`src/rtl/mem_ctrl_pkg.sv`:
```
// Shared definitions for the memory access controller: FSM encoding,
// access-size codes and the default starvation limit.
package mem_ctrl_pkg;

   typedef enum logic [2:0] {
      IDLE = 3'd0,
      ACC0 = 3'd1,
      ACC1 = 3'd2,
      LAST = 3'd3,
      RESP = 3'd4
   } state_t;

   // a_nbytes encoding: 01 is a single byte, anything else is a 16-bit word
   localparam logic [1:0] NB_BYTE = 2'b01;
   localparam logic [1:0] NB_WORD = 2'b10;

   localparam int STARVE_LIMIT_DEF = 4;

endpackage

```
`src/rtl/mem_access_controller_if.sv`:
```
// Bus bundle for the memory access controller: A requester (MEM stage),
// B requester (loader) and the byte-wide memory port.
interface mem_access_controller_if #(
   parameter int ADDR_W = 16
);
   // A port
   logic              a_req;
   logic              a_wr;
   logic [1:0]        a_nbytes;
   logic [ADDR_W-1:0] a_addr;
   logic [15:0]       a_wdata;
   logic              a_ready;
   logic [15:0]       a_rdata;
   logic              a_stall;
   // B port
   logic              b_req;
   logic              b_wr;
   logic [ADDR_W-1:0] b_addr;
   logic [15:0]       b_wdata;
   logic              b_ready;
   logic [15:0]       b_rdata;
   // memory port
   logic [ADDR_W-1:0] mem_addr;
   logic [7:0]        mem_wdata;
   logic              mem_we;
   logic              mem_re;
   logic [7:0]        mem_rdata;

   // controller side
   modport slave (
      input  a_req, a_wr, a_nbytes, a_addr, a_wdata,
      output a_ready, a_rdata, a_stall,
      input  b_req, b_wr, b_addr, b_wdata,
      output b_ready, b_rdata,
      output mem_addr, mem_wdata, mem_we, mem_re,
      input  mem_rdata
   );

   // requesters plus memory device side
   modport master (
      output a_req, a_wr, a_nbytes, a_addr, a_wdata,
      input  a_ready, a_rdata, a_stall,
      output b_req, b_wr, b_addr, b_wdata,
      input  b_ready, b_rdata,
      input  mem_addr, mem_wdata, mem_we, mem_re,
      output mem_rdata
   );

endinterface

```
`src/rtl/mem_req_arbiter.sv`:
```
// Fixed-priority arbiter (A over B) with a starvation counter that forces a
// B grant after STARVE_LIMIT consecutive A grants while B is waiting.
module mem_req_arbiter
   import mem_ctrl_pkg::*;
#(
   parameter int STARVE_LIMIT = STARVE_LIMIT_DEF
) (
   input  logic clk,
   input  logic reset,
   input  logic i_idle,
   input  logic i_a_req,
   input  logic i_b_req,
   output logic o_gnt_vld,
   output logic o_gnt_b
);

   localparam int CNT_W = (STARVE_LIMIT < 1) ? 1 : $clog2(STARVE_LIMIT + 1);
   localparam logic [CNT_W-1:0] LIMIT = CNT_W'(STARVE_LIMIT);

   logic [CNT_W-1:0] r_cnt;
   logic             w_starved;

   assign w_starved = (r_cnt == LIMIT);
   assign o_gnt_vld = i_idle & (i_a_req | i_b_req);
   assign o_gnt_b   = i_idle & i_b_req & (~i_a_req | w_starved);

   // Count A grants that overtake a waiting B; clear once B is served or gone.
   always_ff @(posedge clk) begin
      if (reset) begin
         r_cnt <= '0;
      end else if (i_idle) begin
         if (!i_b_req || o_gnt_b) begin
            r_cnt <= '0;
         end else if (i_a_req && !w_starved) begin
            r_cnt <= r_cnt + CNT_W'(1);
         end
      end
   end

endmodule

```
`src/rtl/mem_access_controller.sv`:
```
// Two-port memory access controller: arbitrates A and B requests onto a
// byte-wide single-port memory, splitting words into two byte cycles.
module mem_access_controller
   import mem_ctrl_pkg::*;
#(
   parameter int ADDR_W       = 16,
   parameter int STARVE_LIMIT = STARVE_LIMIT_DEF
) (
   input logic                    clk,
   input logic                    reset,
   mem_access_controller_if.slave bus
);

   state_t            r_state;
   state_t            w_next;
   logic              r_is_b;
   logic              r_wr;
   logic              r_word;
   logic [ADDR_W-1:0] r_addr;
   logic [15:0]       r_wdata;
   logic [7:0]        r_rd_lo;
   logic              r_a_ready;
   logic              r_b_ready;
   logic [15:0]       r_a_rdata;
   logic [15:0]       r_b_rdata;
   logic              w_idle;
   logic              w_gnt_vld;
   logic              w_gnt_b;
   logic [15:0]       w_rd_word;
   logic [ADDR_W-1:0] w_mem_addr;
   logic [7:0]        w_mem_wdata;
   logic              w_mem_we;
   logic              w_mem_re;

   assign w_idle = (r_state == IDLE);

   mem_req_arbiter #(
      .STARVE_LIMIT(STARVE_LIMIT)
   ) u_arb (
      .clk      (clk),
      .reset    (reset),
      .i_idle   (w_idle),
      .i_a_req  (bus.a_req),
      .i_b_req  (bus.b_req),
      .o_gnt_vld(w_gnt_vld),
      .o_gnt_b  (w_gnt_b)
   );

   // State register.
   always_ff @(posedge clk) begin
      if (reset) r_state <= IDLE;
      else       r_state <= w_next;
   end

   // Next state and memory strobes; memory side is quiet outside ACC0/ACC1.
   always_comb begin
      w_next      = r_state;
      w_mem_addr  = '0;
      w_mem_wdata = '0;
      w_mem_we    = 1'b0;
      w_mem_re    = 1'b0;
      case (r_state)
         IDLE: if (w_gnt_vld) w_next = ACC0;
         ACC0: begin
            w_mem_addr  = r_addr;
            w_mem_wdata = r_wdata[7:0];
            w_mem_we    = r_wr;
            w_mem_re    = ~r_wr;
            w_next      = r_word ? ACC1 : LAST;
         end
         ACC1: begin
            w_mem_addr  = r_addr + ADDR_W'(1);
            w_mem_wdata = r_wdata[15:8];
            w_mem_we    = r_wr;
            w_mem_re    = ~r_wr;
            w_next      = LAST;
         end
         LAST:    w_next = RESP;
         RESP:    w_next = IDLE;
         default: w_next = IDLE;
      endcase
   end

   // Latch the winning request at the grant edge; B is always a word.
   always_ff @(posedge clk) begin
      if (reset) begin
         r_is_b  <= 1'b0;
         r_wr    <= 1'b0;
         r_word  <= 1'b0;
         r_addr  <= '0;
         r_wdata <= '0;
      end else if (w_idle && w_gnt_vld) begin
         r_is_b <= w_gnt_b;
         if (w_gnt_b) begin
            r_wr    <= bus.b_wr;
            r_word  <= 1'b1;
            r_addr  <= bus.b_addr;
            r_wdata <= bus.b_wdata;
         end else begin
            r_wr    <= bus.a_wr;
            r_word  <= (bus.a_nbytes != NB_BYTE);
            r_addr  <= bus.a_addr;
            r_wdata <= bus.a_wdata;
         end
      end
   end

   // Read data arrives one cycle after its address: low byte is on the bus
   // in ACC1 (word) or LAST (byte), high byte in LAST (word).
   assign w_rd_word = r_word ? {bus.mem_rdata, r_rd_lo} : {8'h00, bus.mem_rdata};

   // Collect read bytes and raise the granted port's ready for the RESP cycle.
   always_ff @(posedge clk) begin
      if (reset) begin
         r_rd_lo   <= '0;
         r_a_ready <= 1'b0;
         r_b_ready <= 1'b0;
         r_a_rdata <= '0;
         r_b_rdata <= '0;
      end else begin
         r_a_ready <= 1'b0;
         r_b_ready <= 1'b0;
         if (r_state == ACC1) r_rd_lo <= bus.mem_rdata;
         if (r_state == LAST) begin
            if (r_is_b) r_b_ready <= 1'b1;
            else        r_a_ready <= 1'b1;
            if (!r_wr) begin
               if (r_is_b) r_b_rdata <= w_rd_word;
               else        r_a_rdata <= w_rd_word;
            end
         end
      end
   end

   assign bus.a_ready   = r_a_ready;
   assign bus.a_rdata   = r_a_rdata;
   assign bus.a_stall   = bus.a_req & ~r_a_ready;
   assign bus.b_ready   = r_b_ready;
   assign bus.b_rdata   = r_b_rdata;
   assign bus.mem_addr  = w_mem_addr;
   assign bus.mem_wdata = w_mem_wdata;
   assign bus.mem_we    = w_mem_we;
   assign bus.mem_re    = w_mem_re;

endmodule

```
`src/flat_wrapper.sv`:
```
// flat-port wrapper written by rule: the top's interface ports become plain ports
module mem_access_controller_flat import mem_ctrl_pkg::*;
#(
   parameter int ADDR_W       = 16,
   parameter int STARVE_LIMIT = STARVE_LIMIT_DEF
)
  (clk, reset, bus_a_req, bus_a_wr, bus_a_nbytes, bus_a_addr, bus_a_wdata, bus_a_ready, bus_a_rdata, bus_a_stall, bus_b_req, bus_b_wr, bus_b_addr, bus_b_wdata, bus_b_ready, bus_b_rdata, bus_mem_addr, bus_mem_wdata, bus_mem_we, bus_mem_re, bus_mem_rdata);
  mem_access_controller_if #(.ADDR_W(ADDR_W)) bus_i ();
  input logic clk;
  input logic reset;
  input wire logic [$bits(bus_i.a_req)-1:0] bus_a_req;
  input wire logic [$bits(bus_i.a_wr)-1:0] bus_a_wr;
  input wire logic [$bits(bus_i.a_nbytes)-1:0] bus_a_nbytes;
  input wire logic [$bits(bus_i.a_addr)-1:0] bus_a_addr;
  input wire logic [$bits(bus_i.a_wdata)-1:0] bus_a_wdata;
  output wire logic [$bits(bus_i.a_ready)-1:0] bus_a_ready;
  output wire logic [$bits(bus_i.a_rdata)-1:0] bus_a_rdata;
  output wire logic [$bits(bus_i.a_stall)-1:0] bus_a_stall;
  input wire logic [$bits(bus_i.b_req)-1:0] bus_b_req;
  input wire logic [$bits(bus_i.b_wr)-1:0] bus_b_wr;
  input wire logic [$bits(bus_i.b_addr)-1:0] bus_b_addr;
  input wire logic [$bits(bus_i.b_wdata)-1:0] bus_b_wdata;
  output wire logic [$bits(bus_i.b_ready)-1:0] bus_b_ready;
  output wire logic [$bits(bus_i.b_rdata)-1:0] bus_b_rdata;
  output wire logic [$bits(bus_i.mem_addr)-1:0] bus_mem_addr;
  output wire logic [$bits(bus_i.mem_wdata)-1:0] bus_mem_wdata;
  output wire logic [$bits(bus_i.mem_we)-1:0] bus_mem_we;
  output wire logic [$bits(bus_i.mem_re)-1:0] bus_mem_re;
  input wire logic [$bits(bus_i.mem_rdata)-1:0] bus_mem_rdata;
  assign bus_i.a_req = bus_a_req;
  assign bus_i.a_wr = bus_a_wr;
  assign bus_i.a_nbytes = bus_a_nbytes;
  assign bus_i.a_addr = bus_a_addr;
  assign bus_i.a_wdata = bus_a_wdata;
  assign bus_a_ready = bus_i.a_ready;
  assign bus_a_rdata = bus_i.a_rdata;
  assign bus_a_stall = bus_i.a_stall;
  assign bus_i.b_req = bus_b_req;
  assign bus_i.b_wr = bus_b_wr;
  assign bus_i.b_addr = bus_b_addr;
  assign bus_i.b_wdata = bus_b_wdata;
  assign bus_b_ready = bus_i.b_ready;
  assign bus_b_rdata = bus_i.b_rdata;
  assign bus_mem_addr = bus_i.mem_addr;
  assign bus_mem_wdata = bus_i.mem_wdata;
  assign bus_mem_we = bus_i.mem_we;
  assign bus_mem_re = bus_i.mem_re;
  assign bus_i.mem_rdata = bus_mem_rdata;
  mem_access_controller #(.ADDR_W(ADDR_W), .STARVE_LIMIT(STARVE_LIMIT)) u_core (.clk(clk), .reset(reset), .bus(bus_i));
endmodule
```
`config.mk`:
```
export PLATFORM = asap7
export DESIGN_NAME = mem_access_controller_flat
export DESIGN_NICKNAME = d
export VERILOG_FILES = /design/src/rtl/mem_ctrl_pkg.sv /design/src/rtl/mem_access_controller_if.sv /design/src/rtl/mem_req_arbiter.sv /design/src/rtl/mem_access_controller.sv /design/src/flat_wrapper.sv
export SDC_FILE = /design/constraint.sdc
export NUM_CORES = 1
export LEC_CHECK = 0
export BUFFER_PORTS_ARGS = -buffer_cell BUFx2_ASAP7_75t_R
export CAP_MARGIN = 20
export CORE_MARGIN = 2
export CORE_UTILIZATION = 35
export CORNER = TC
export CTS_BUF_LIST = BUFx16f_ASAP7_75t_R
export DETAILED_ROUTE_END_ITERATION = 10
export GPL_ROUTABILITY_DRIVEN = 0
export SLEW_MARGIN = 20
export SYNTH_ARGS = -nofsm -noshare
export SYNTH_HDL_FRONTEND = slang
export SYNTH_SLANG_ARGS = --single-unit
```
`constraint.sdc`:
```
# times in ps, capacitances in fF
create_clock -name clk -period 260 [get_ports clk]
set_input_delay 52 -clock clk [delete_from_list [all_inputs] [get_ports clk]]
set_output_delay 52 -clock clk [all_outputs]
set_load 1 [all_outputs]
```
==> impl_metrics.toml <==
[power_and_ir_drop]
comb_power_share = 0.539
p_int_mw = 1.61
seq_power_share = 0.266
peakVddDrop_uv = 6880
total_power_mw = 2.42
power_leakage_nw = 102
switchingPower_uw = 804
p_clk_frac = 0.196
swShare = 0.333
power_density_nw_per_um2 = 25400

[clocking]
clock_latency_ps = 48
h-tree-depth = 3
clk_pin_slew_ps = 12
cts_hold_buf = 0
cts_tree = "done"
numClockSinks = 83
cts_root_buf = "BUFx16f"
clk_path_buf_depth = 2
cts_made_buffers = 9

[finish]
final_area_sq_um = 95.1
antenna_cells = 0
synthToLayoutAreaGrowth_pct = 40.2
fin_nets = 815
final_cells = 840
drive_above_1_share = 0.586

[critical_path]
required_ps = 208
r2r_slack_ps = -42
reg2reg_to = "u_core.r_addr[2]$_SDFFE_PP0P_"
cp.arrival_ps = 296
end_kind = "primary output"
reg2reg_from = "u_core.r_state[2]$_SDFFE_PP0P_"
crit_fanout = 5
path_class = "flop to primary output"
critPathLaunchType = "flop"
ff2ff_path_depth = 8

[floorplan]
core_area_sq_um = 187
die_x_microns = 17.9
die_y_microns = 17.9
fp.dieArea_sq_um = 321
num_io_pins = 141
rows = 50
start_util = 0.364

[timing]
min_period_over_period = 1.34
period_minus_slack_ps = 348
max_slew.worst_pin.slew_ps = 127
fin_skew_ps = 3.53
setup_violations = 94
rsz0062_at_grt = "yes"
max_freq_ghz = 2.88
slew-limit-headroom = 0.602
hold_viol_final = 0
finalMaxSlewViolations = 0
fin_ws_ps = -87.8
tns_ps = -3208

[synthesis]
synth_area_sq_um = 67.9
synth.distinct_cells = 37
syn_avg_cell_area_sq_um = 0.128
synth-seq-cells = 83
synth.most_common_cell = "DFFHQNx1"
syn_inst = 529
synth_flop_cell = "DFFHQNx1"
synth.area.top_cells = "DFFHQNx1 (36%), OA211x2 (11%), OR4x1 (5.9%), NAND2x1 (5.5%), AOI21x1 (5.3%)"
yosysTopAreaCellShare = 0.357
synth.yosys.seq_area_share = 0.357
synth_comb_area_leader = "compound AO/OA/AOI/OAI gates"
synth_xor_area_frac = 0.00473
synthTopCellsByCount = "DFFHQNx1 (83), OA211x2 (66), INVx1 (49)"
async_reset_ff_frac = 0
synth_fa_ha_area_frac = 0
yosys_warnings = 1
synth_top_area_cell = "DFFHQNx1"
synth-simple-area-share = 0.231
synth_compound_area_frac = 0.292
syn-num-nets = 609

[status]
status = "finished, violations left"
violations = "setup timing"

[detailed_routing]
firstDrtPassIters = 4
postRouteWirelength_microns = 2010
drtIter0Drc = 149
drc_errors = 0
via_per_inst = 6.94
postRouteAntennaNets = 0
via_count = 5831
post_drt_wl_per_cell_microns = 2.39

[placed_design]
post-place-ws_ps = -39.0
place.port_buffers = 140
placed_cells = 772
dpl-instance-area_sq_um = 81.2
hpwl_microns = 1400

[hold_path]
min_to = "u_core.r_rd_lo[3]$_SDFFE_PP0P_"
hold_depth = 2
hold_path_class = "input port to flop"
min-delay-start = "bus_mem_rdata[3]"

[grt]
gr-usage-all-layers = 0.0713
grt-ovfl-total = 0
grt_pass1_wl_microns = 2920
grt_pass1_vias = 5432
grt_max_degree = 34

[job]
max-cap-violations = 0
-- flip-flops by register name, summed over array words and instances, names as in the netlist --
name                flops
u_core.bus.a_rdata     16
u_core.bus.a_ready      1
u_core.bus.b_rdata     16
u_core.bus.b_ready      1
u_core.r_addr          16
u_core.r_is_b           1
u_core.r_rd_lo          8
u_core.r_state          3
u_core.r_wdata         16
u_core.r_word           1
u_core.r_wr             1
u_core.u_arb.r_cnt      3
-- routing by layer --
metal  wire length (microns)  vias up  global-route usage  share of wire
M3                       938      366               0.138           0.47
M1                         -     2284                   -              -
M5                        75        0              0.0195          0.037
M7                         0        -                   0              0
M6                         0        0                   0              0
M4                       260       68              0.0474           0.13
M2                       735     3113               0.144           0.37
-- cell type report --
type                       count  area [sq um]
sequential                    83          24.2
fill                         969          91.5
tap                          100          2.92
clock inverter                 5         0.656
inverter                      49          2.19
multi-input combinational    345          37.1
timing repair buffer         247          24.5
clock buffer                  11          3.53
-- kinds of logic after synthesis --
| kind of cell | after synthesis |
|---|---|
| compound gates | 177 |
| simple gates | 165 |
| buf+inv | 102 |
| flops | 83 |
| xor+xnor | 2 |
-- placed cells by master, fill, tap and decap left out, types with 14 or more instances in the layout --
| cell | synthesis | routed |
|---|---|---|
| BUFx2 | 30 | 118 |
| OR2x2 | 33 | 33 |
| OR4x1 | 39 | 38 |
| DFFHQNx1 | 83 | 83 |
| INVx1 | 49 | 47 |
| OA21x2 | 31 | 32 |
| NAND2x1 | 43 | 30 |
| BUFx6f | 11 | 49 |
| BUFx3 | 3 | 67 |
| OA211x2 | 66 | 66 |
| AO21x1 | 25 | 24 |
| AOI21x1 | 31 | 31 |
| NAND2x2 | 1 | 14 |
-- metrics by stage --
stage                     hold WS [ps]   util
final                             43.5  0.510
after detailed placement          65.9  0.435
after CTS                         41.9  0.496
after global placement            65.5  0.435
after floorplan                   63.6      -
after global routing              41.8  0.510
-- critical path: stages, from the launching register on --
cell	delay [ps]
DFFHQNx1	53
OR5x1	64
BUFx6f	27
OR2x6	28
OR5x1	42
AOI21x1	15
BUFx3	19
-- worst max path at each step --
stage                       end                           from  slack (ps)
2_1_floorplan  bus_mem_addr[15]  u_core.r_addr[0]$_SDFFE_PP0P_         -28
5_1_grt        bus_mem_addr[10]  u_core.r_addr[3]$_SDFFE_PP0P_         -96
3_3_place_gp   bus_mem_addr[15]  u_core.r_addr[4]$_SDFFE_PP0P_         -37
4_1_cts        bus_mem_addr[10]  u_core.r_addr[1]$_SDFFE_PP0P_         -85
3_5_place_dp   bus_mem_addr[15]  u_core.r_addr[4]$_SDFFE_PP0P_         -39
6_report       bus_mem_addr[10]  u_core.r_addr[4]$_SDFFE_PP0P_         -88
-- power groups by stage --
stage / clock network [mW] / registers, mW / logic [mW]
finish: 0.474 / 0.642 / 1.30
global route: 0.489 / 0.648 / 1.35
CTS: 0.476 / 0.642 / 1.27
detailed placement: 0 / 0.656 / 0.968
global placement: 0 / 0.654 / 0.961
floorplan: 0 / 0.654 / 0.776
-- timing repair --
action,4_1_cts,5_1_grt
hold endpoints to repair,0,0
setup endpoints to repair,54,95
pin swaps,46,31
resized for setup,103,41
setup buffers,25,9
gates cloned,16,7
Note: power is estimated with default switching activity, not from simulation.
